This design was run with modified .lib files in place of the original ASAP7 PDK's. Gate delays, capacitances and power were changed (see the excerpt below), so these are not the results of the original ASAP7. The PDK's .lef, .gds and wire RC files are unchanged.

$ cat config.mk
export PLATFORM = asap7
export DESIGN_NAME = load_store_unit
export DESIGN_NICKNAME = d
export VERILOG_FILES = /design/src/rtl/lsu_pkg.sv /design/src/rtl/lsu_align.sv /design/src/rtl/load_store_unit.sv
export SDC_FILE = /design/constraint.sdc
export NUM_CORES = 1
export LEC_CHECK = 0
export ABC_AREA = 0
export BUFFER_PORTS_ARGS = -buffer_cell BUFx2_ASAP7_75t_R
export CORE_ASPECT_RATIO = 0.5
export CORE_MARGIN = 1
export CORE_UTILIZATION = 56
export CORNER = WC
export DETAILED_ROUTE_END_ITERATION = 8
export GPL_TIMING_DRIVEN = 0
export HOLD_SLACK_MARGIN = 3.0
export PLACE_DENSITY_LB_ADDON = 0.1
export SYNTH_ARGS = -nofsm -noshare
export SYNTH_HDL_FRONTEND = slang
export SYNTH_SLANG_ARGS = --single-unit
export WC_NLDM_LIB_FILES = /design/modified/asap7sc7p5t_AO_RVT_SS_nldm_211120.lib /design/modified/asap7sc7p5t_INVBUF_RVT_SS_nldm_220122.lib /design/modified/asap7sc7p5t_OA_RVT_SS_nldm_211120.lib /design/modified/asap7sc7p5t_SIMPLE_RVT_SS_nldm_211120.lib /design/modified/asap7sc7p5t_SEQ_RVT_SS_nldm_220123.lib
$ cat constraint.sdc
# times in ps, capacitances in fF
create_clock -name clk -period 1320 [get_ports clk]
set_clock_uncertainty 5 [all_clocks]
set_input_delay 132 -clock clk [delete_from_list [all_inputs] [get_ports clk]]
set_output_delay 132 -clock clk [all_outputs]
set_load 1 [all_outputs]
$ cat src/rtl/lsu_pkg.sv
// lsu_pkg: shared definitions for the load/store unit.
//   - RV32I load/store width codes (func3)
//   - FSM state encoding
//   - default memory acknowledge timeout
//   - request legality helper (width code + effective-address alignment)
package lsu_pkg;

  localparam logic [2:0] Func3B  = 3'b000;
  localparam logic [2:0] Func3H  = 3'b001;
  localparam logic [2:0] Func3W  = 3'b010;
  localparam logic [2:0] Func3Bu = 3'b100;
  localparam logic [2:0] Func3Hu = 3'b101;

  // Cycles spent in MEM without an acknowledge before the access is abandoned.
  localparam int unsigned LsuTimeoutDefault = 255;

  typedef enum logic [1:0] {
    StIdle,
    StMem,
    StResp
  } lsu_state_e;

  // A request is legal when its width code exists for its direction and the
  // effective address is naturally aligned for that width.
  function automatic logic lsu_req_legal(input logic       is_store,
                                         input logic [2:0] func3,
                                         input logic [1:0] ea_lo);
    logic legal;
    legal = 1'b0;
    case (func3)
      Func3B:  legal = 1'b1;
      Func3H:  legal = ~ea_lo[0];
      Func3W:  legal = (ea_lo == 2'b00);
      Func3Bu: legal = ~is_store;
      Func3Hu: legal = ~is_store & ~ea_lo[0];
      default: legal = 1'b0;
    endcase
    return legal;
  endfunction

endpackage

$ cat src/rtl/lsu_align.sv
// lsu_align: combinational byte-lane logic shared by the store and load paths.
//   func3_i    : access width code
//   offset_i   : effective address bits [1:0]
//   st_data_i  : raw store data (rs2)
//   st_data_o  : store data replicated across the byte lanes
//   st_strb_o  : byte strobes for the addressed lanes
//   ld_word_i  : raw read word from memory
//   ld_data_o  : selected lane, sign- or zero-extended to 32 bits
module lsu_align
  import lsu_pkg::*;
(
  input  logic [2:0]  func3_i,
  input  logic [1:0]  offset_i,
  input  logic [31:0] st_data_i,
  output logic [31:0] st_data_o,
  output logic [3:0]  st_strb_o,
  input  logic [31:0] ld_word_i,
  output logic [31:0] ld_data_o
);

  logic [7:0]  ld_byte;
  logic [15:0] ld_half;

  // Store side: replicating the data means the strobes alone pick the lane.
  always_comb begin
    st_data_o = st_data_i;
    st_strb_o = 4'b1111;
    case (func3_i)
      Func3B: begin
        st_data_o = {4{st_data_i[7:0]}};
        st_strb_o = 4'b0001 << offset_i;
      end
      Func3H: begin
        st_data_o = {2{st_data_i[15:0]}};
        st_strb_o = 4'b0011 << offset_i;
      end
      default: begin
        st_data_o = st_data_i;
        st_strb_o = 4'b1111;
      end
    endcase
  end

  // Load side: halfword accesses are always even, so offset_i[1] picks the half.
  always_comb begin
    ld_byte = ld_word_i[7:0];
    unique case (offset_i)
      2'b00: ld_byte = ld_word_i[7:0];
      2'b01: ld_byte = ld_word_i[15:8];
      2'b10: ld_byte = ld_word_i[23:16];
      2'b11: ld_byte = ld_word_i[31:24];
      default: ld_byte = ld_word_i[7:0];
    endcase
    ld_half = offset_i[1] ? ld_word_i[31:16] : ld_word_i[15:0];

    ld_data_o = ld_word_i;
    case (func3_i)
      Func3B:  ld_data_o = {{24{ld_byte[7]}}, ld_byte};
      Func3H:  ld_data_o = {{16{ld_half[15]}}, ld_half};
      Func3Bu: ld_data_o = {24'h0, ld_byte};
      Func3Hu: ld_data_o = {16'h0, ld_half};
      default: ld_data_o = ld_word_i;
    endcase
  end

endmodule

$ cat src/rtl/load_store_unit.sv
// load_store_unit: data-memory access stage, one transaction in flight.
//   clk, rst_n            : clock, asynchronous active-low reset
//   req_*                 : request from control_unit (valid/ready), base+imm addressing
//   mem_*                 : word-wide request/acknowledge memory port with byte strobes
//   resp_*                : load result / store completion to writeback (valid/ready)
// Flow: IDLE accepts and checks legality; legal requests go to MEM and wait for
// mem_ack (bounded by TIMEOUT), illegal ones go straight to RESP with resp_err.
// RESP holds its outputs until resp_ready, then returns to IDLE.
module load_store_unit
  import lsu_pkg::*;
#(
  parameter int unsigned TIMEOUT = LsuTimeoutDefault
) (
  input  logic        clk,
  input  logic        rst_n,
  input  logic        req_valid,
  output logic        req_ready,
  input  logic        req_is_store,
  input  logic [2:0]  req_func3,
  input  logic [31:0] req_base,
  input  logic [31:0] req_imm,
  input  logic [31:0] req_wdata,
  input  logic [4:0]  req_rd,
  output logic        mem_req,
  output logic        mem_we,
  output logic [31:0] mem_addr,
  output logic [31:0] mem_wdata,
  output logic [3:0]  mem_wstrb,
  input  logic        mem_ack,
  input  logic [31:0] mem_rdata,
  output logic        resp_valid,
  input  logic        resp_ready,
  output logic [31:0] resp_data,
  output logic [4:0]  resp_rd,
  output logic        resp_err
);

  localparam logic [7:0] TimeoutCnt = 8'(TIMEOUT);

  lsu_state_e  state_q, state_d;
  logic        is_store_q, is_store_d;
  logic [2:0]  func3_q, func3_d;
  logic [1:0]  off_q, off_d;
  logic [4:0]  rd_q, rd_d;
  logic [7:0]  cnt_q, cnt_d;

  logic        mem_req_q, mem_req_d;
  logic        mem_we_q, mem_we_d;
  logic [31:0] mem_addr_q, mem_addr_d;
  logic [31:0] mem_wdata_q, mem_wdata_d;
  logic [3:0]  mem_wstrb_q, mem_wstrb_d;

  logic        resp_valid_q, resp_valid_d;
  logic [31:0] resp_data_q, resp_data_d;
  logic [4:0]  resp_rd_q, resp_rd_d;
  logic        resp_err_q, resp_err_d;

  logic [31:0] ea;
  logic        req_legal;
  logic [7:0]  cnt_inc;
  logic [2:0]  al_func3;
  logic [1:0]  al_offset;
  logic [31:0] al_st_data;
  logic [3:0]  al_st_strb;
  logic [31:0] al_ld_data;

  assign ea        = req_base + req_imm;
  assign req_legal = lsu_req_legal(req_is_store, req_func3, ea[1:0]);
  assign cnt_inc   = cnt_q + 8'd1;

  // The aligner serves the incoming request while idle (store lanes) and the
  // captured request afterwards (load extension on ack).
  assign al_func3  = (state_q == StIdle) ? req_func3 : func3_q;
  assign al_offset = (state_q == StIdle) ? ea[1:0]   : off_q;

  lsu_align u_align (
    .func3_i   (al_func3),
    .offset_i  (al_offset),
    .st_data_i (req_wdata),
    .st_data_o (al_st_data),
    .st_strb_o (al_st_strb),
    .ld_word_i (mem_rdata),
    .ld_data_o (al_ld_data)
  );

  always_comb begin
    state_d      = state_q;
    is_store_d   = is_store_q;
    func3_d      = func3_q;
    off_d        = off_q;
    rd_d         = rd_q;
    cnt_d        = cnt_q;
    mem_req_d    = mem_req_q;
    mem_we_d     = mem_we_q;
    mem_addr_d   = mem_addr_q;
    mem_wdata_d  = mem_wdata_q;
    mem_wstrb_d  = mem_wstrb_q;
    resp_valid_d = resp_valid_q;
    resp_data_d  = resp_data_q;
    resp_rd_d    = resp_rd_q;
    resp_err_d   = resp_err_q;

    unique case (state_q)
      StIdle: begin
        if (req_valid) begin
          is_store_d = req_is_store;
          func3_d    = req_func3;
          off_d      = ea[1:0];
          rd_d       = req_rd;
          if (req_legal) begin
            state_d     = StMem;
            cnt_d       = 8'd0;
            mem_req_d   = 1'b1;
            mem_we_d    = req_is_store;
            mem_addr_d  = {ea[31:2], 2'b00};
            mem_wdata_d = req_is_store ? al_st_data : 32'h0;
            mem_wstrb_d = req_is_store ? al_st_strb : 4'b0000;
          end else begin
            // No memory access is made for an illegal request.
            state_d      = StResp;
            resp_valid_d = 1'b1;
            resp_err_d   = 1'b1;
            resp_data_d  = 32'h0;
            resp_rd_d    = req_is_store ? 5'd0 : req_rd;
          end
        end
      end

      StMem: begin
        // An ack in the cycle the counter expires still wins.
        if (mem_ack || (cnt_inc == TimeoutCnt)) begin
          state_d      = StResp;
          mem_req_d    = 1'b0;
          mem_we_d     = 1'b0;
          mem_addr_d   = 32'h0;
          mem_wdata_d  = 32'h0;
          mem_wstrb_d  = 4'b0000;
          resp_valid_d = 1'b1;
          resp_err_d   = ~mem_ack;
          resp_data_d  = (mem_ack && !is_store_q) ? al_ld_data : 32'h0;
          resp_rd_d    = is_store_q ? 5'd0 : rd_q;
        end else begin
          cnt_d = cnt_inc;
        end
      end

      StResp: begin
        if (resp_ready) begin
          state_d      = StIdle;
          resp_valid_d = 1'b0;
          resp_data_d  = 32'h0;
          resp_rd_d    = 5'd0;
          resp_err_d   = 1'b0;
        end
      end

      default: state_d = StIdle;
    endcase
  end

  always_ff @(posedge clk or negedge rst_n) begin
    if (!rst_n) begin
      state_q      <= StIdle;
      is_store_q   <= 1'b0;
      func3_q      <= 3'b000;
      off_q        <= 2'b00;
      rd_q         <= 5'd0;
      cnt_q        <= 8'd0;
      mem_req_q    <= 1'b0;
      mem_we_q     <= 1'b0;
      mem_addr_q   <= 32'h0;
      mem_wdata_q  <= 32'h0;
      mem_wstrb_q  <= 4'b0000;
      resp_valid_q <= 1'b0;
      resp_data_q  <= 32'h0;
      resp_rd_q    <= 5'd0;
      resp_err_q   <= 1'b0;
    end else begin
      state_q      <= state_d;
      is_store_q   <= is_store_d;
      func3_q      <= func3_d;
      off_q        <= off_d;
      rd_q         <= rd_d;
      cnt_q        <= cnt_d;
      mem_req_q    <= mem_req_d;
      mem_we_q     <= mem_we_d;
      mem_addr_q   <= mem_addr_d;
      mem_wdata_q  <= mem_wdata_d;
      mem_wstrb_q  <= mem_wstrb_d;
      resp_valid_q <= resp_valid_d;
      resp_data_q  <= resp_data_d;
      resp_rd_q    <= resp_rd_d;
      resp_err_q   <= resp_err_d;
    end
  end

  assign req_ready  = (state_q == StIdle);
  assign mem_req    = mem_req_q;
  assign mem_we     = mem_we_q;
  assign mem_addr   = mem_addr_q;
  assign mem_wdata  = mem_wdata_q;
  assign mem_wstrb  = mem_wstrb_q;
  assign resp_valid = resp_valid_q;
  assign resp_data  = resp_data_q;
  assign resp_rd    = resp_rd_q;
  assign resp_err   = resp_err_q;

endmodule

$ cat asap7_excerpts/config.mk
# From asap7/config.mk (excerpt)
# The design's config.mk overrides what is set with ?=.
export DONT_USE_CELLS          = *x1p*_ASAP7* *xp*_ASAP7*
export DONT_USE_CELLS          += SDF* ICG*
export IO_PLACER_H             ?= M4
export IO_PLACER_V             ?= M5
export PLACE_DENSITY ?= 0.60
export MIN_ROUTING_LAYER       ?= M2
export MIN_CLK_ROUTING_LAYER   ?= M4
export MAX_ROUTING_LAYER       ?= M7
$ cat asap7_excerpts/tech.lef
# From asap7/lef/asap7_tech_1x_201209.lef (excerpt)
LAYER M2
  TYPE ROUTING ;
  DIRECTION HORIZONTAL ;
  WIDTH 0.018 ;
  PITCH 0.045 0.036 ;
END M2
LAYER M3
  TYPE ROUTING ;
  DIRECTION VERTICAL ;
  PITCH 0.036 ;
  WIDTH 0.018 ;
END M3
LAYER M4
  TYPE ROUTING ;
  DIRECTION HORIZONTAL ;
  PITCH 0.048 ;
  WIDTH 0.024 ;
END M4
LAYER M5
  TYPE ROUTING ;
  DIRECTION VERTICAL ;
  PITCH 0.048 ;
  WIDTH 0.024 ;
END M5
LAYER M6
  TYPE ROUTING ;
  DIRECTION HORIZONTAL ;
  PITCH 0.064 ;
  WIDTH 0.032 ;
END M6
LAYER M7
  TYPE ROUTING ;
  DIRECTION VERTICAL ;
  PITCH 0.064 ;
  WIDTH 0.032 ;
  TYPE ROUTING ;
  DIRECTION VERTICAL ;
END M7
# From asap7/lef/asap7sc7p5t_28_R_1x_220121a.lef (excerpt)
SITE asap7sc7p5t
  CLASS CORE ;
  SIZE 0.054 BY 0.270 ;
END asap7sc7p5t
$ cat asap7_excerpts/setRC.tcl
# From asap7/setRC.tcl (excerpt)
# Resistance in kohm and capacitance in fF, per um of wire. Final timing uses extracted values instead.
set_layer_rc -layer M2 -resistance 4.62311E-02 -capacitance 1.84542E-01
set_layer_rc -layer M3 -resistance 3.63251E-02 -capacitance 1.53955E-01
set_layer_rc -layer M4 -resistance 2.03083E-02 -capacitance 1.89434E-01
set_layer_rc -layer M5 -resistance 1.93005E-02 -capacitance 1.71593E-01
set_layer_rc -layer M6 -resistance 1.18619E-02 -capacitance 1.76146E-01
set_layer_rc -layer M7 -resistance 1.25311E-02 -capacitance 1.47030E-01
set_wire_rc -signal -resistance 3.23151E-02 -capacitance 1.73323E-01
set_wire_rc -clock -resistance 5.13971E-02 -capacitance 1.44549E-01
$ cat asap7_excerpts/modified/cells.lib
/* modified .lib (not the original values) */
/* Excerpt of the modified library that the flow read. It holds, for a selection of cell families,
   the type with the most total area after synthesis (run 1). It also covers part of the worst setup
   path after synthesis (run 1). Delay tables are given for some arcs of that path, cut to the rows
   and columns near its slews and loads. Of an arc's conditions, only those that set its delay on
   the path are kept. The other tables are samples, cut to their first index points. All files have
   the units and conditions of the first. Everything else is left out. */
/* /design/modified/asap7sc7p5t_AO_RVT_SS_nldm_211120.lib (modified) */
library (asap7sc7p5t_AO_RVT_SS_nldm_211120) {
  delay_model : table_lookup;
  capacitive_load_unit (1,ff);
  leakage_power_unit : "1pW";
  time_unit : "1ps";
  voltage_unit : "1V";
  nom_voltage : 0.63;
  lu_table_template (delay_template_7x7_x1) {
    variable_1 : input_net_transition;
    variable_2 : total_output_net_capacitance;
  }
  power_lut_template (power_template_7x7_x1) {
    variable_1 : input_transition_time;
    variable_2 : total_output_net_capacitance;
  }
  cell (AO21x1_ASAP7_75t_R) {
    area : 0.08748;
    leakage_power () {
      value : 574.405;
    }
    pin (Y) {
      direction : output;
      function : "(A1 * A2) + (B)";
      internal_power () {
        related_pin : "B";
        when : "(!A1 * !A2)";
        rise_power (power_template_7x7_x1) {
          index_1 ("5, 10, 20");
          index_2 ("0.72, 1.44, 2.88");
          values ( \
            "0.0957782, 0.0989202, 0.101321", \
            "0.0930038, 0.0962674, 0.0988955", \
            "0.0879028, 0.0907904, 0.0940601" \
          );
        }
      }
    }
    pin (A1) {
      direction : input;
      capacitance : 0.493926;
    }
    pin (A2) {
      direction : input;
      capacitance : 0.507122;
    }
    pin (B) {
      direction : input;
      capacitance : 0.507975;
    }
  }
  cell (AO32x1_ASAP7_75t_R) {
    area : 0.11664;
    pin (Y) {
      direction : output;
      function : "(A1 * A2 * A3) + (B1 * B2)";
      timing () {
        related_pin : "B1";
        timing_sense : positive_unate;
        timing_type : combinational;
        when : "(A1 * A2 * !A3 * B2)";
        cell_fall (delay_template_7x7_x1) {
          index_1 ("10, 20, 40");
          index_2 ("0.72, 1.44");
          values ( \
            "65.3909, 73.2889", \
            "69.4013, 77.3163", \
            "78.6821, 86.5694" \
          );
        }
      }
    }
    pin (A1) {
      direction : input;
      capacitance : 0.448299;
    }
    pin (A2) {
      direction : input;
      capacitance : 0.36754;
    }
    pin (A3) {
      direction : input;
      capacitance : 0.413908;
    }
    pin (B1) {
      direction : input;
      capacitance : 0.398776;
    }
    pin (B2) {
      direction : input;
      capacitance : 0.35817;
    }
  }
}
/* /design/modified/asap7sc7p5t_INVBUF_RVT_SS_nldm_220122.lib (modified) */
library (asap7sc7p5t_INVBUF_RVT_SS_nldm_211120) {
  lu_table_template (delay_template_7x7_x1) {
    variable_1 : input_net_transition;
    variable_2 : total_output_net_capacitance;
  }
  power_lut_template (power_template_7x7_x1) {
    variable_1 : input_transition_time;
    variable_2 : total_output_net_capacitance;
  }
  cell (BUFx2_ASAP7_75t_R) {
    area : 0.0729;
    leakage_power () {
      value : 867.514;
    }
    pin (Y) {
      direction : output;
      function : "A";
      internal_power () {
        related_pin : "A";
        rise_power (power_template_7x7_x1) {
          index_1 ("5, 10, 20");
          index_2 ("1.44, 2.88, 5.76");
          values ( \
            "0.149258, 0.156056, 0.161377", \
            "0.147195, 0.153765, 0.159142", \
            "0.142655, 0.148223, 0.153899" \
          );
        }
      }
    }
    pin (A) {
      direction : input;
      capacitance : 0.35455;
    }
  }
  cell (BUFx3_ASAP7_75t_R) {
    area : 0.08748;
    pin (Y) {
      direction : output;
      function : "A";
      timing () {
        related_pin : "A";
        timing_sense : positive_unate;
        timing_type : combinational;
        cell_fall (delay_template_7x7_x1) {
          index_1 ("20, 40");
          index_2 ("1.44, 2.88, 5.76");
          values ( \
            "31.8916, 35.4849, 41.4782", \
            "39.2616, 42.8275, 48.8434" \
          );
        }
      }
    }
    pin (A) {
      direction : input;
      capacitance : 0.411395;
    }
  }
  cell (INVx1_ASAP7_75t_R) {
    area : 0.04374;
    leakage_power () {
      value : 297.006;
    }
    pin (Y) {
      direction : output;
      function : "!A";
      timing () {
        related_pin : "A";
        timing_sense : negative_unate;
        timing_type : combinational;
        cell_rise (delay_template_7x7_x1) {
          index_1 ("5, 10, 20");
          index_2 ("0.72, 1.44, 2.88");
          values ( \
            "10.5322, 15.5007, 25.3114", \
            "12.4078, 17.4106, 27.2326", \
            "16.1226, 21.2305, 31.0745" \
          );
        }
      }
    }
    pin (A) {
      direction : input;
      capacitance : 0.463013;
    }
  }
}
/* /design/modified/asap7sc7p5t_OA_RVT_SS_nldm_211120.lib (modified) */
library (asap7sc7p5t_OA_RVT_SS_nldm_211120) {
  lu_table_template (delay_template_7x7_x1) {
    variable_1 : input_net_transition;
    variable_2 : total_output_net_capacitance;
  }
  cell (OA211x2_ASAP7_75t_R) {
    area : 0.11664;
    leakage_power () {
      value : 1077.47;
    }
    pin (Y) {
      direction : output;
      function : "(A1 * B * C) + (A2 * B * C)";
      timing () {
        related_pin : "A2";
        timing_sense : positive_unate;
        timing_type : combinational;
        cell_fall (delay_template_7x7_x1) {
          index_1 ("20, 40");
          index_2 ("1.44, 2.88, 5.76");
          values ( \
            "57.1736, 63.8239, 74.4167", \
            "63.4922, 70.1419, 80.719" \
          );
        }
      }
    }
    pin (A1) {
      direction : input;
      capacitance : 0.357489;
    }
    pin (A2) {
      direction : input;
      capacitance : 0.380308;
    }
    pin (B) {
      direction : input;
      capacitance : 0.288304;
    }
    pin (C) {
      direction : input;
      capacitance : 0.296373;
    }
  }
}
/* /design/modified/asap7sc7p5t_SIMPLE_RVT_SS_nldm_211120.lib (modified) */
library (asap7sc7p5t_SIMPLE_RVT_SS_nldm_211120) {
  lu_table_template (delay_template_7x7_x1) {
    variable_1 : input_net_transition;
    variable_2 : total_output_net_capacitance;
  }
  cell (AND2x2_ASAP7_75t_R) {
    area : 0.08748;
    leakage_power () {
      value : 1287.32;
    }
    pin (Y) {
      direction : output;
      function : "(A * B)";
      timing () {
        related_pin : "A";
        timing_sense : positive_unate;
        timing_type : combinational;
        cell_fall (delay_template_7x7_x1) {
          index_1 ("5, 10");
          index_2 ("1.44, 2.88");
          values ( \
            "36.5958, 42.4188", \
            "38.5737, 44.4044" \
          );
        }
      }
    }
    pin (A) {
      direction : input;
      capacitance : 0.407221;
    }
    pin (B) {
      direction : input;
      capacitance : 0.446253;
    }
  }
  cell (FAx1_ASAP7_75t_R) {
    area : 0.20412;
    pin (CON) {
      direction : output;
      function : "(!A * !B) + (!A * !CI) + (!B * !CI)";
    }
    pin (SN) {
      direction : output;
      function : "(A * B * !CI) + (A * !B * CI) + (!A * B * CI) + (!A * !B * !CI)";
      timing () {
        related_pin : "CI";
        timing_sense : positive_unate;
        timing_type : combinational;
        when : "(!A * B)";
        cell_fall (delay_template_7x7_x1) {
          index_1 ("10, 20");
          index_2 ("2.88, 5.76");
          values ( \
            "193.851, 331.045", \
            "198.143, 335.479" \
          );
        }
      }
    }
    pin (A) {
      direction : input;
      capacitance : 1.51328;
    }
    pin (B) {
      direction : input;
      capacitance : 1.65579;
    }
    pin (CI) {
      direction : input;
      capacitance : 1.25649;
    }
  }
  cell (MAJx2_ASAP7_75t_R) {
    area : 0.13122;
    leakage_power () {
      value : 995.541;
    }
    pin (Y) {
      direction : output;
      function : "(A * B) + (A * C) + (B * C)";
    }
    pin (A) {
      direction : input;
      capacitance : 0.500292;
    }
    pin (B) {
      direction : input;
      capacitance : 0.941607;
    }
    pin (C) {
      direction : input;
      capacitance : 0.794359;
    }
  }
  cell (NAND2x1_ASAP7_75t_R) {
    area : 0.08748;
    leakage_power () {
      value : 377.363;
    }
    pin (Y) {
      direction : output;
      function : "(!A) + (!B)";
    }
    pin (A) {
      direction : input;
      capacitance : 0.924899;
    }
    pin (B) {
      direction : input;
      capacitance : 0.924444;
    }
  }
  cell (NAND3x2_ASAP7_75t_R) {
    area : 0.2916;
    pin (Y) {
      direction : output;
      function : "(!A) + (!B) + (!C)";
      timing () {
        related_pin : "C";
        timing_sense : negative_unate;
        timing_type : combinational;
        cell_rise (delay_template_7x7_x1) {
          index_1 ("80, 160, 320");
          index_2 ("1.44, 2.88, 5.76");
          values ( \
            "76.2459, 86.9222, 105.315", \
            "104.928, 119.431, 144.66", \
            "146.831, 166.372, 199.69" \
          );
        }
      }
    }
    pin (A) {
      direction : input;
      capacitance : 2.46724;
    }
    pin (B) {
      direction : input;
      capacitance : 2.40927;
    }
    pin (C) {
      direction : input;
      capacitance : 2.20627;
    }
  }
  cell (NOR2x1_ASAP7_75t_R) {
    area : 0.08748;
    leakage_power () {
      value : 500.436;
    }
    pin (Y) {
      direction : output;
      function : "(!A * !B)";
      timing () {
        related_pin : "A";
        timing_sense : negative_unate;
        timing_type : combinational;
        cell_rise (delay_template_7x7_x1) {
          index_1 ("5, 10");
          index_2 ("0.72, 1.44, 2.88");
          values ( \
            "14.2236, 18.9667, 28.3494", \
            "15.8883, 20.6666, 30.0879" \
          );
        }
      }
    }
    pin (A) {
      direction : input;
      capacitance : 0.921401;
    }
    pin (B) {
      direction : input;
      capacitance : 0.936541;
    }
  }
  cell (OR2x2_ASAP7_75t_R) {
    area : 0.08748;
    leakage_power () {
      value : 787.441;
    }
    pin (Y) {
      direction : output;
      function : "(A) + (B)";
      timing () {
        related_pin : "A";
        timing_sense : positive_unate;
        timing_type : combinational;
        cell_rise (delay_template_7x7_x1) {
          index_1 ("5, 10");
          index_2 ("1.44, 2.88");
          values ( \
            "38.9619, 46.8871", \
            "41.7745, 49.6922" \
          );
        }
      }
    }
    pin (A) {
      direction : input;
      capacitance : 0.373697;
    }
    pin (B) {
      direction : input;
      capacitance : 0.384589;
    }
  }
  cell (TIEHIx1_ASAP7_75t_R) {
    area : 0.04374;
    leakage_power () {
      value : 0.575545;
    }
    pin (H) {
      direction : output;
      function : "1";
    }
  }
  cell (XOR2x2_ASAP7_75t_R) {
    area : 0.16038;
    leakage_power () {
      value : 1415.36;
    }
    pin (Y) {
      direction : output;
      function : "(A * !B) + (!A * B)";
      timing () {
        related_pin : "A";
        timing_sense : positive_unate;
        timing_type : combinational;
        when : "!B";
        cell_rise (delay_template_7x7_x1) {
          index_1 ("5, 10, 20");
          index_2 ("1.44, 2.88");
          values ( \
            "34.6644, 41.0715", \
            "36.1929, 42.5863", \
            "38.8259, 45.2192" \
          );
        }
      }
    }
    pin (A) {
      direction : input;
      capacitance : 0.754057;
    }
    pin (B) {
      direction : input;
      capacitance : 0.802029;
    }
  }
}
/* /design/modified/asap7sc7p5t_SEQ_RVT_SS_nldm_220123.lib (modified) */
library (asap7sc7p5t_SEQ_RVT_SS_nldm_220123) {
  lu_table_template (delay_template_7x7) {
    variable_1 : input_net_transition;
    variable_2 : total_output_net_capacitance;
  }
  power_lut_template (passive_power_template_7x1) {
    variable_1 : input_transition_time;
  }
  cell (DFFASRHQNx1_ASAP7_75t_R) {
    area : 0.37908;
    leakage_power () {
      value : 2242.46;
    }
    pin (QN) {
      direction : output;
      function : "IQN";
      timing () {
        related_pin : "CLK";
        timing_sense : non_unate;
        timing_type : rising_edge;
        cell_rise (delay_template_7x7) {
          index_1 ("5, 10, 20");
          index_2 ("0.72, 1.44");
          values ( \
            "87.4769, 96.9086", \
            "89.6136, 99.0624", \
            "93.9268, 103.385" \
          );
        }
      }
    }
    pin (CLK) {
      direction : input;
      capacitance : 0.420963;
      internal_power () {
        when : "(!D * !RESETN * !SETN * !QN)";
        rise_power (passive_power_template_7x1) {
          index_1 ("5, 10");
          values ( \
            "0.176182, 0.174878" \
          );
        }
      }
    }
    pin (D) {
      direction : input;
      capacitance : 0.511977;
    }
    pin (RESETN) {
      direction : input;
      capacitance : 0.682904;
    }
    pin (SETN) {
      direction : input;
      capacitance : 0.995618;
    }
    ff (IQN,IQNN) {
      clear : "!SETN";
      clocked_on : "CLK";
      next_state : "!D";
      preset : "!RESETN";
    }
  }
}
The following results are with the modified .lib, not the original.
Use of the excerpt's cells after synthesis (run 1).
Instances and area: DFFASRHQNx1 (number 128, area 48.522 sq um); AO21x1 (number 144, area 12.597 sq um); AO32x1 (number 77, area 8.981 sq um); BUFx2 (number 122, area 8.894 sq um); AND2x2 (number 100, area 8.748 sq um); XOR2x2 (number 41, area 6.576 sq um); INVx1 (number 127, area 5.555 sq um); MAJx2 (number 26, area 3.412 sq um); OA211x2 (number 23, area 2.683 sq um); OR2x2 (number 26, area 2.274 sq um); NAND2x1 (number 22, area 1.925 sq um); NOR2x1 (number 19, area 1.662 sq um); BUFx3 (number 18, area 1.575 sq um); NAND3x2 (number 1, area 0.292 sq um); FAx1 (number 1, area 0.204 sq um); TIEHIx1 (number 1, area 0.044 sq um); other types (29) (number 212, area 26.288 sq um); total (number 1088, area 140.230 sq um).

Slew, load and delay along the worst setup path after synthesis (run 1). OpenSTA, ideal clock, no wires.

Kind: input port to flip-flop. Input arrival: 132.0 ps.

Arc by arc: AND2x2 (pins A -> Y, transitions fall -> fall, slew at the input 0.0 ps, load capacitance 1.26 fF, cell delay 33.9 ps); FAx1 (pins CI -> SN, transitions fall -> fall, slew at the input 18.0 ps, load capacitance 3.46 fF, cell delay 224.9 ps); NAND3x2 (pins C -> Y, transitions fall -> rise, slew at the input 173.4 ps, load capacitance 0.70 fF, cell delay 100.8 ps); BUFx3 (pins A -> Y, transitions rise -> rise, slew at the input 98.5 ps, load capacitance 3.65 fF, cell delay 55.7 ps); OAI21x1 (pins B -> Y, transitions rise -> fall, slew at the input 28.2 ps, load capacitance 0.88 fF, cell delay 20.9 ps); BUFx3 (pins A -> Y, transitions fall -> fall, slew at the input 22.0 ps, load capacitance 4.92 fF, cell delay 40.5 ps); AO21x1 (pins A2 -> Y, transitions fall -> fall, slew at the input 25.2 ps, load capacitance 1.30 fF, cell delay 56.8 ps); OA211x2 (pins A2 -> Y, transitions fall -> fall, slew at the input 31.2 ps, load capacitance 1.34 fF, cell delay 60.2 ps); AO32x1 (pins B1 -> Y, transitions fall -> fall, slew at the input 26.4 ps, load capacitance 0.78 fF, cell delay 73.1 ps); BUFx6f (pins A -> Y, transitions fall -> fall, slew at the input 29.0 ps, load capacitance 4.57 fF, cell delay 35.9 ps); BUFx12f (pins A -> Y, transitions fall -> fall, slew at the input 16.3 ps, load capacitance 5.08 fF, cell delay 29.0 ps); AO21x1 (pins B -> Y, transitions fall -> fall, slew at the input 12.9 ps, load capacitance 0.41 fF, cell delay 46.9 ps); AO32x1 (pins A3 -> Y, transitions fall -> fall, slew at the input 19.0 ps, load capacitance 0.41 fF, cell delay 69.0 ps); BUFx3 (pins A -> Y, transitions fall -> fall, slew at the input 23.5 ps, load capacitance 0.51 fF, cell delay 30.9 ps).

Arrival time: 1010.2 ps. Required time: 1302.1 ps. Path slack: 292.0 ps.

The following results are with the modified .lib, not the original.
==> summary.md, run 1 <==
| Metric | Value |
|---|---|
| WL M2 | 1.17 mm |
| Finished Layout Cells | 1578 |
| Placed cell count | 1546 |
| Measured slew at the worst slew-check pin | 224 ps |
| Worst skew pair latency | 106 ps |
| M3 Wirelength | 1.71 mm |
| PD cells | 3230 mW/mm2 |
| Root Driver | BUFx8 |
| Initial core utilization | 0.568 |
| Share of cells above drive strength 1 | 0.468 |
| DR vias/cell | 7.67 |
| Most common flop cell mapped by yosys | DFFASRHQNx1 |
| Setup TNS | 0 ps |
| Area Growth Syn to Fin | 23.9% |
| Distinct cells, synth | 45 |
| Antenna Nets Post-Route | 0 |
| # IOs | 252 |
| Hold Vio Cnt, Final | 0 |
| # rows | 41 |
| Fin nets | 1626 |
| Remaining Overflow, GRT | 0 |
| Post-route DRC violation count | 0 |
| CP cell instances | BUFx2 > AND2x2 > FAx1 > BUFx3 > BUFx2 > BUFx2 > NAND3x2 > BUFx3 > OAI21x1 > BUFx3 > AO21x1 > OA211x2 > AO32x1 > BUFx6f > BUFx12f > AO21x1 > AO32x1 > BUFx3 |
| First DRT Iteration DRCs | 380 |
| H-tree levels | 4 |
| Via Count | 12096 |
| Status | completed |
| First-pass iteration count of the detailed router | 4 |
| Hold Buf Count CTS | 0 |
| Clock buffer depth | 2 |
| Post-synthesis sequential area ratio | 0.346 |
| Critical path's top delay family | compound AO/OA/AOI/OAI gates |
| Fmax | 1.04 GHz |
| Commonest cells post-synth | AO21x1, DFFASRHQNx1, INVx1 |
| Critical Path RT | 1404 ps |
| Diode count | 0 |
| Type of origin of the critical path | input pin |
| Top-count cell post-synth | AO21x1 |
| Routability cong. | 0.607 |
| CP Capture Type | register |
| Setup Viol. Count Final | 0 |
| Synthesized area | 140 um2 |
| Leak | 893 nW |
| Max-slew violations | 0 |
| Asr flop ratio synth | 1.00 |
| #FFs+latches synth | 128 |
| I/O Buffers | 243 |
| Clock tree from TritonCTS | done |
| Number of global-route vias before repair | 11144 |
| Yosys top cell by area | DFFASRHQNx1 |
| Max-Cap Viols | 0 |
| Routed WL | 3.55 mm |
| Core Util, Final | 0.704 |
| Top cell by count, worst path | BUFx3 |
| Setup bufs post-CTS | 0 |
| Worst setup margin | 357 ps |
| Relative slew slack | 0.301 |
| Total GRT Usage | 0.133 |
| # clock sinks | 128 |
| WL/cell | 2.25 um |
| Core box area | 247 um2 |
| Largest net degree at the start of global routing | 52 |
| Synth warn | 1 |
| Max VDD drop | 1690 uV |
| First-pass GRT wire length | 5.47 mm |
| Mean post-synth cell area | 0.129 um2 |
| Top sig layer | M7 |
| Die height | 13.2 um |
| Worst Hold Class | input pin to async pin |
| Min Hold Slack | 13.7 ps |
| DP Wirelength | 2.86 mm |
| Min Tclk post-route | 963 ps |
| CP max stage delay | 123 ps |
| Worst-path maximum fanout | 10 |
| Final period util | 0.729 |
| Number of buffers created by CTS | 17 |
| RSZ-0062 raised after global routing | false |
| PostCTS Resize Cnt | 0 |
| Number of standard cells after synthesis | 1088 |
| DP Worst Slack | 270 ps |
| Worst Path Buf+Inv | 9 |
| Die area | 322 um2 |
| Top cell type's share of synthesized area | 0.346 |
| Crit path kind | input pin to register |
| Largest cells by area after synthesis | DFFASRHQNx1, AO21x1, AO32x1 |
| Chip Width | 24.4 um |
| WP data arrival | 1047 ps |
| WL M4 | 448 um |
| Critical-path top delay cell | FAx1 |
| Reg clk slew, reported paths | 18 ps |
## cell type report
cell class / count / area [um2]
Multi-Input combinational cell: 685 / 74.5
Sequential cell: 128 / 48.5
Timing Repair Buffer: 248 / 18.7
Clock inverter: 15 / 1.56
Clock buffer: 17 / 5.31
Fill cell: 1353 / 73.1
Inverter: 128 / 5.61
Tie cell: 130 / 5.69
Buffer: 145 / 11.5
Tap cell: 82 / 2.39
## placed cells by master, fill, tap and decap left out, drive strengths merged, types with 2 or more instances in the layout
cell type	count
AO221	15
AO22	19
AND4	15
NAND3	5
MAJ	26
OAI21	5
AND2	101
AOI221	2
AOI211	4
OA211	23
DFFASRHQN	128
NAND2	24
XOR2	41
TIEHI	128
OR2	26
INV	142
AO32	77
AO21	144
OA31	2
AO31	2
OAI22	6
OR3	19
NOR2	19
XNOR2	14
AO211	2
OR4	5
OA22	3
NOR3	2
AND3	38
BUF	410
AO222	8
AOI21	12
TIELO	2
OA21	23
## layer usage
metal,track usage,vias to the layer above
M3,0.265,1006
M4,0.0398,224
M6,0,2
M2,0.294,6450
M5,0.0537,2
M7,0.00176,-
M1,-,4412
## worst paths after layout
| check | startpoint | end | slack [ps] | cells past startpoint |
|---|---|---|---|---|
| min reg2reg | mem_wstrb[2] | mem_wstrb[2] | 90 | 1 |
| max | req_base[0] | resp_data[30] | 357 | 18 |
| max in group asynchronous | rst_n | mem_addr[31] | 1155 | 2 |
| max reg2reg | state_q[1] | mem_wdata[23] | 510 | 11 |
| min | rst_n | resp_data[10] | 14 | 1 |
| min in group clk | req_func3[2] | func3_q[2] | 79 | 2 |
## power breakdown
group / internal, mW / switching, mW / total (mW)
logic: 0.181 / 0.147 / 0.329
registers: 0.103 / 0.0116 / 0.115
clock network: 0.0763 / 0.0410 / 0.117
## flip-flops by register name (all words and copies together), names as in the netlist, 2 cells and up
signal,flops
mem_wdata,32
resp_data,32
mem_addr,30
cnt_q,8
rd_q,5
resp_rd,5
mem_wstrb,4
func3_q,3
off_q,2
state_q,2
## cell families (layout without fill, tap and decap cells)
group | count (synthesis) | in the layout | synth area share
AOI/OAI and AO/OA | 348 | 348 | 0.275
xor gates and xnor gates | 55 | 55 | 0.0629
DFF | 128 | 128 | 0.346
adders and majority gates | 27 | 27 | 0.0258
other | 2 | 130 | 0.000624
and+or+nand+nor | 255 | 255 | 0.167
buffers and inverters | 273 | 553 | 0.122
## metrics by stage
stage,cell area (um2),power [mW]
after floorplan,146,0.365
after global placement,166,0.437
after detailed placement,167,0.442
after CTS,174,0.560
after global routing,174,0.583
final,174,0.561
No activity file was read; power rests on OpenSTA's default activity.
==> inputs of run 2 (changes only) <==
==> constraint.sdc (replaced) <==
# times in ps, capacitances in fF
create_clock -name clk -period 942 [get_ports clk]
set_clock_uncertainty 5 [all_clocks]
set_input_delay 94.2 -clock clk [delete_from_list [all_inputs] [get_ports clk]]
set_output_delay 94.2 -clock clk [all_outputs]
set_load 1 [all_outputs]
The following results are with the modified .lib, not the original.
==> run 2 against run 1 <==
Against the previous run:
- worst setup slack lost 310 ps
- via count shrank 0.55%
- global-route usage is essentially flat
- highest routed layer is now M6
==> summary.md, run 2 (synthesized netlist as in run 1, its figures left out) <==
| Metric | Value |
|---|---|
| Status | completed |
| Initial core utilization | 0.568 (unchanged) |
| Worst skew pair latency | 106 ps (about the same) |
| WP data arrival | 974 ps (-73 ps) |
| DP Wirelength | 2.85 mm (-0.14%) |
| Combinational cell fraction of total power | 0.589 (+0.002) |
| RSZ-0062 raised after global routing | false |
| Core Util, Final | 0.705 (+0.000945) |
| Clock power share | 0.207 (-0.002) |
| Most frequent cells in the layout | BUFx2, AO21x1, DFFASRHQNx1, TIEHIx1, INVx1 |
| Leak | 895 nW (+0.22%) |
| Die area | 322 um2 (unchanged) |
| Clock buffer depth | 2 (unchanged) |
| H-tree levels | 4 (unchanged) |
| Internal Pwr Total | 508 uW (+41%) |
| I/O Buffers | 243 (unchanged) |
| Hold Vio Cnt, Final | 0 (unchanged) |
| Top cell by count, worst path | BUFx2 |
| Busiest metal layer after global routing | M2 |
| Worst Hold Class | input pin to async pin |
| Via Count | 12030 (-0.55%) |
| Fmax | 1.12 GHz |
| Area Growth Syn to Fin | 24.1% |
| Crit path kind | input pin to register |
| Number of global-route vias before repair | 11040 (-0.93%) |
| CP Capture Type | register |
| R2R cell count | 8 (-3) |
| M3 Use GR | 0.265 (about the same) |
| CP max stage delay | 115 ps (-8 ps) |
| Largest net degree at the start of global routing | 54 (+3.8%) |
| Root Driver | BUFx8 |
| Reg-to-Reg End | mem_wdata[11] |
| Reg-to-reg startpoint | cnt_q[4] |
| Type of origin of the critical path | input pin |
| Relative slew slack | 0.282 (-0.0186) |
| Reg clk slew, reported paths | 17 ps (about the same) |
| Routed WL | 3.54 mm (-0.20%) |
| Remaining Overflow, GRT | 0 (unchanged) |
| Fill cells | 1332 (-1.6%) |
| Min Hold Slack | 27.5 ps (+13.8 ps) |
| Core box area | 247 um2 (unchanged) |
| Share of cells above drive strength 1 | 0.469 (+0.00106) |
| Final period util | 0.945 |
| Antenna Nets Post-Route | 0 (unchanged) |
| Total Power | 785 uW (+40%) |
| CP cell instances | BUFx2 > AND2x4 > FAx1 > BUFx2 > BUFx2 > BUFx2 > NAND3x2 > BUFx6f > OAI21x1 > BUFx6f > AO21x1 > OA211x2 > AO32x1 > BUFx6f > BUFx12f > AO21x1 > AO32x1 > BUFx3 |
| Measured slew at the worst slew-check pin | 230 ps (+5.94 ps) |
| Routability cong. | 0.650 (+7.1%) |
| Leading cell type in the layout, fill and taps excluded | BUFx2 |
| Setup Viol. Count Final | 0 (unchanged) |
| # rows | 41 (unchanged) |
| M2 Resource Use GR | 0.295 (+0.00144) |
| Number of buffers created by CTS | 17 (unchanged) |
| Total GRT Usage | 0.132 (-0.000425) |
| Critical-path top delay cell | FAx1 |
| Worst-path maximum fanout | 10 (unchanged) |
| Fin nets | 1629 (+0.18%) |
| Die height | 13.2 um (unchanged) |
| Diode count | 0 (unchanged) |
| PD cells | 4510 mW/mm2 (+40%) |
| Reg2reg setup slack | 136 ps (-374 ps) |
| Clock tree from TritonCTS | done |
| Post-route DRC violation count | 0 (unchanged) |
| Max-slew violations | 0 (unchanged) |
| First-pass iteration count of the detailed router | 4 (unchanged) |
| Max VDD drop | 2150 uV (+28%) |
| Setup bufs post-CTS | 0 (unchanged) |
| DR vias/cell | 7.61 (-0.73%) |
| # clock sinks | 128 (unchanged) |
| First-pass GRT wire length | 5.44 mm (-0.55%) |
| First DRT Iteration DRCs | 386 (+1.6%) |
| M4 usage | 0.0398 (unchanged) |
| Min Tclk post-route | 890 ps |
| Switch Pwr | 276 uW (+38%) |
| Max-Cap Viols | 0 (unchanged) |
| WL/cell | 2.24 um (-0.39%) |
| Chip Width | 24.4 um (unchanged) |
| Reg power frac | 0.205 (about the same) |
| Critical Path RT | 1025 ps (-379 ps) |
| Sw Share | 0.352 (-0.00419) |
| # IOs | 252 (unchanged) |
==> run 2: changes by cell type in the layout (fill, tap and decap cells not counted) <==
cell and change:
BUFx2 +4, INVx4 -3, INVx6 -3, BUFx6f +2, INVx2 +2, AND2x2 -1
AND2x4 +1, BUFx3 -1, INVx3 +1, INVx5 +1
==> run 2: metrics by stage <==
| stage | setup slack, ps | instances | setup TNS (ps) | cell area, um2 |
|---|---|---|---|---|
| floorplan | -18.6 | 1216 | -186 | 146 |
| global placement | -239 | 1541 | -17737 | 166 |
| detailed placement | -39.8 | 1546 | -440 | 167 |
| CTS | 63.1 | 1581 | 0 | 174 |
| global route | 31.7 | 1581 | 0 | 174 |
| finish | 51.9 | 1581 | 0 | 174 |
==> run 2: cell type report <==
class	count	area (um2)	share of cell area
plain buffers	145	11.6	0.0669
inverters	128	5.61	0.0323
multi-input cells	685	74.5	0.428
tie cells	130	5.69	0.0327
repair buffers	251	18.9	0.108
flip-flops and latches	128	48.5	0.279
clock inverters	13	1.24	0.00712
well taps	82	2.39	0.0137
clock buffers	19	5.48	0.0315
==> run 2: power by group through the flow <==
stage | logic, mW | clock network, mW | registers (mW)
after floorplan | 0.353 | 0 | 0.159
after global placement | 0.452 | 0 | 0.161
after detailed placement | 0.458 | 0 | 0.162
after CTS | 0.460 | 0.163 | 0.161
after global routing | 0.483 | 0.169 | 0.163
final | 0.462 | 0.162 | 0.161
==> run 2: how the worst max path moves through the flow <==
stage / from / end / cells past startpoint
final: req_base[0] / resp_data[21] / 18
after global routing: req_base[0] / resp_data[21] / 18
after CTS: req_base[0] / resp_data[21] / 18
after detailed placement: req_base[0] / resp_data[21] / 18
after global placement: req_base[0] / resp_data[23] / 15
after floorplan: req_base[0] / resp_data[21] / 14
==> run 2: what timing repair did <==
action,CTS,global route
hold endpoints to repair,36,0
gates resized for setup,0,0
hold buffers,3,0
==> run 2: layer usage <==
metal | share of wire | up-vias | routed length (um)
M5 | 0.058 | 2 | 204
M6 | 0.0011 | 0 | 4
M7 | 0 | - | 0
M1 | - | 4418 | -
M4 | 0.12 | 221 | 439
M2 | 0.33 | 6379 | 1180
M3 | 0.48 | 1010 | 1710
==> run 2: worst max-delay path: cells and delay by family <==
kind | cells | cell delay (ps)
AND/OR/NAND/NOR | 2 | 75
adder cells (fa/ha/maj) | 1 | 115
buffers and inverters | 9 | 338
AO/OA/AOI/OAI | 6 | 347
==> inputs of run 3 (changes only) <==
--- a/config.mk
+++ b/config.mk
@@ -15,6 +15,7 @@
 export GPL_TIMING_DRIVEN = 0
 export HOLD_SLACK_MARGIN = 3.0
 export PLACE_DENSITY_LB_ADDON = 0.1
+export RECOVER_POWER = 100
 export SYNTH_ARGS = -nofsm -noshare
 export SYNTH_HDL_FRONTEND = slang
 export SYNTH_SLANG_ARGS = --single-unit
The following results are with the modified .lib, not the original.
==> run 3 against run 2 <==
Against the previous run:
- the flow now finishes with violations (slew limit)
- worst setup slack lost 12 ps
- final cell count unchanged
- sequential share of layout area grew 0.19 points
- clock power hardly changed
- cell area down 0.66%
- utilization fell by 0.47 points
==> summary.md, run 3 (synthesized netlist as in run 1, its figures left out) <==
| Metric | Value |
|---|---|
| Number of buffers created by CTS | 17 (unchanged) |
| Remaining Overflow, GRT | 0 (unchanged) |
| Max-Cap Viols | 0 (unchanged) |
| DR vias/cell | 7.62 (+0.19%) |
| Setup Viol. Count Final | 0 (unchanged) |
| Routed WL | 3.54 mm (unchanged) |
| # clock sinks | 128 (unchanged) |
| RSZ-0062 raised after global routing | false |
| Max-slew violations | 54 (+54) |
| Clock buffer depth | 2 (unchanged) |
| I/O Buffers | 243 (unchanged) |
| Placed cell areas | 167 um2 (unchanged) |
| Post-route DRC violation count | 0 (unchanged) |
| Reg power frac | 0.206 (about the same) |
| Relative slew slack | -0.224 (-0.507) |
| Combinational cell fraction of total power | 0.586 (-0.003) |
| Most frequent cells in the layout | BUFx2, AO21x1, INVx1, DFFASRHQNx1, TIEHIx1 |
| Largest net degree at the start of global routing | 54 (unchanged) |
| Diode count | 0 (unchanged) |
| Routability cong. | 0.650 (unchanged) |
| Switch Pwr | 276 uW (about the same) |
| CP cell instances | BUFx2 > AND2x2 > FAx1 > BUFx2 > BUFx2 > BUFx2 > NAND3x2 > BUFx6f > OAI21x1 > BUFx6f > AO21x1 > OA211x2 > AO32x1 > BUFx6f > BUFx12f > AO21x1 > AO32x1 > BUFx2 |
| Status | finished with violations |
| Max VDD drop | 2150 uV (-0.25%) |
| Finished Layout Cells | 1581 (unchanged) |
| Critical Path RT | 1025 ps (about the same) |
| Leak | 879 nW (-1.8%) |
| Die height | 13.2 um (unchanged) |
| Share of cells above drive strength 1 | 0.467 (-0.00200) |
| Final period util | 0.958 (+0.0126) |
| Internal Pwr Total | 504 uW (-0.76%) |
| Initial core utilization | 0.568 (unchanged) |
| First-pass GRT wire length | 5.44 mm (unchanged) |
| Fin nets | 1629 (unchanged) |
| # IOs | 252 (unchanged) |
| Core box area | 247 um2 (unchanged) |
| Fmax | 1.11 GHz (-1.3%) |
| Clock power share | 0.209 (+0.002) |
| Worst Hold Class | input pin to register |
| Hold Vio Cnt, Final | 0 (unchanged) |
| First DRT Iteration DRCs | 375 (-2.8%) |
| DP Wirelength | 2.85 mm (unchanged) |
| Die area | 322 um2 (unchanged) |
| Worst-path maximum fanout | 10 (unchanged) |
| Critical-path top delay cell | FAx1 |
| Placed cell count | 1546 (unchanged) |
| Clock tree from TritonCTS | done |
| PD cells | 4520 mW/mm2 (+0.15%) |
| Sw Share | 0.353 (+0.00159) |
| CP Capture Type | register |
| First-pass iteration count of the detailed router | 4 (unchanged) |
| Type of origin of the critical path | input pin |
| WL/cell | 2.24 um (unchanged) |
| # rows | 41 (unchanged) |
| Top cell by count, worst path | BUFx2 |
| Measured slew at the worst slew-check pin | 392 ps (+162 ps) |
| Leading cell type in the layout, fill and taps excluded | BUFx2 |
| Via Count | 12053 (+0.19%) |
| Total GRT Usage | 0.132 (unchanged) |
| Chip Width | 24.4 um (unchanged) |
| Setup bufs post-CTS | 0 (unchanged) |
| Number of global-route vias before repair | 11040 (unchanged) |
| Min Tclk post-route | 902 ps (+11.9 ps) |
| WP data arrival | 985 ps (+11 ps) |
| Fin area | 173 um2 (-0.66%) |
| H-tree levels | 4 (unchanged) |
| Reg clk slew, reported paths | 18 ps (about the same) |
| Failing checks | slew limit |
| DP Worst Slack | -39.8 ps (unchanged) |
| Total Power | 781 uW (-0.52%) |
| Area Growth Syn to Fin | 23.2% |
| Worst skew pair latency | 106 ps (about the same) |
| CP max stage delay | 117 ps (+3 ps) |
| Antenna Nets Post-Route | 0 (unchanged) |
| Root Driver | BUFx8 |
| Worst setup margin | 40.0 ps (-11.9 ps) |
| Crit path kind | input pin to register |
-- run 3: cell count changes in the layout (fill, tap and decap cells not counted) --
cell / previous run / this run
AND2x4: 2 / 1
NAND2x2: 2 / 0
BUFx3: 18 / 7
BUFx16f: 18 / 16
BUFx6f: 4 / 3
BUFx12f: 3 / 2
BUFx4f: 1 / 0
INVx2: 5 / 4
INVx1: 127 / 128
AND2x2: 99 / 100
BUFx2: 370 / 386
NAND2x1: 22 / 24
-- run 3: final cells by class --
type / count / area [um2]
inverter: 128 / 5.60
clock buffer: 19 / 5.48
sequential: 128 / 48.5
clock inverter: 13 / 1.24
tap: 82 / 2.39
tie: 130 / 5.69
multi-input combinational: 685 / 74.4
timing repair buffer: 251 / 18.3
buffer: 145 / 11.2
fill: 1340 / 74.1
-- run 3: final timing paths --
path / slack, ps / endpoint / start / depth (start not counted)
min in group asynchronous: 75 / resp_data[4] / rst_n / 3
max in group asynchronous: 371 / mem_addr[28] / rst_n / 5
worst min-delay path: 45 / func3_q[1] / req_func3[1] / 2
worst max register to register: 86 / mem_wdata[23] / state_q[0] / 11
worst max-delay path: 40 / resp_data[21] / req_base[0] / 18
worst min register to register: 90 / mem_addr[20] / mem_addr[20] / 1
-- run 3: per-layer routing --
layer  share of wire  GRT usage  routed length [um]
M2              0.33      0.295                1190
M3              0.48      0.265                1720
M4              0.12     0.0398                 437
M5             0.057     0.0507                 202
M6                 0          0                   0
M7                 0          0                   0
-- run 3: worst max-delay path, delay by kind of cell --
kind / cells / cell delay, ps
fa+ha+maj: 1 / 117
buf+inv: 9 / 343
simple gates: 2 / 78
compound gates: 6 / 347
-- run 3: per-stage QoR --
step	TNS (ps)	util	hold WS [ps]
after floorplan	-186	-	56.4
after global placement	-17737	0.673	88.0
after detailed placement	-440	0.677	88.5
after CTS	0	0.705	25.9
after global routing	0	0.700	38.3
final	0	0.700	44.8
-- run 3: power by group through the flow --
stage | registers [mW] | logic, mW | clock network, mW
finish | 0.160 | 0.457 | 0.163
global route | 0.163 | 0.478 | 0.169
CTS | 0.161 | 0.460 | 0.163
detailed placement | 0.162 | 0.458 | 0
global placement | 0.161 | 0.452 | 0
floorplan | 0.159 | 0.353 | 0
-- run 3: timing repair --
| item | CTS | global route |
|---|---|---|
| hold endpoints to repair | 36 | 0 |
| gates resized for setup | 0 | 0 |
| hold buffers | 3 | 0 |
| endpoints found under the setup margin | 0 | 0 |
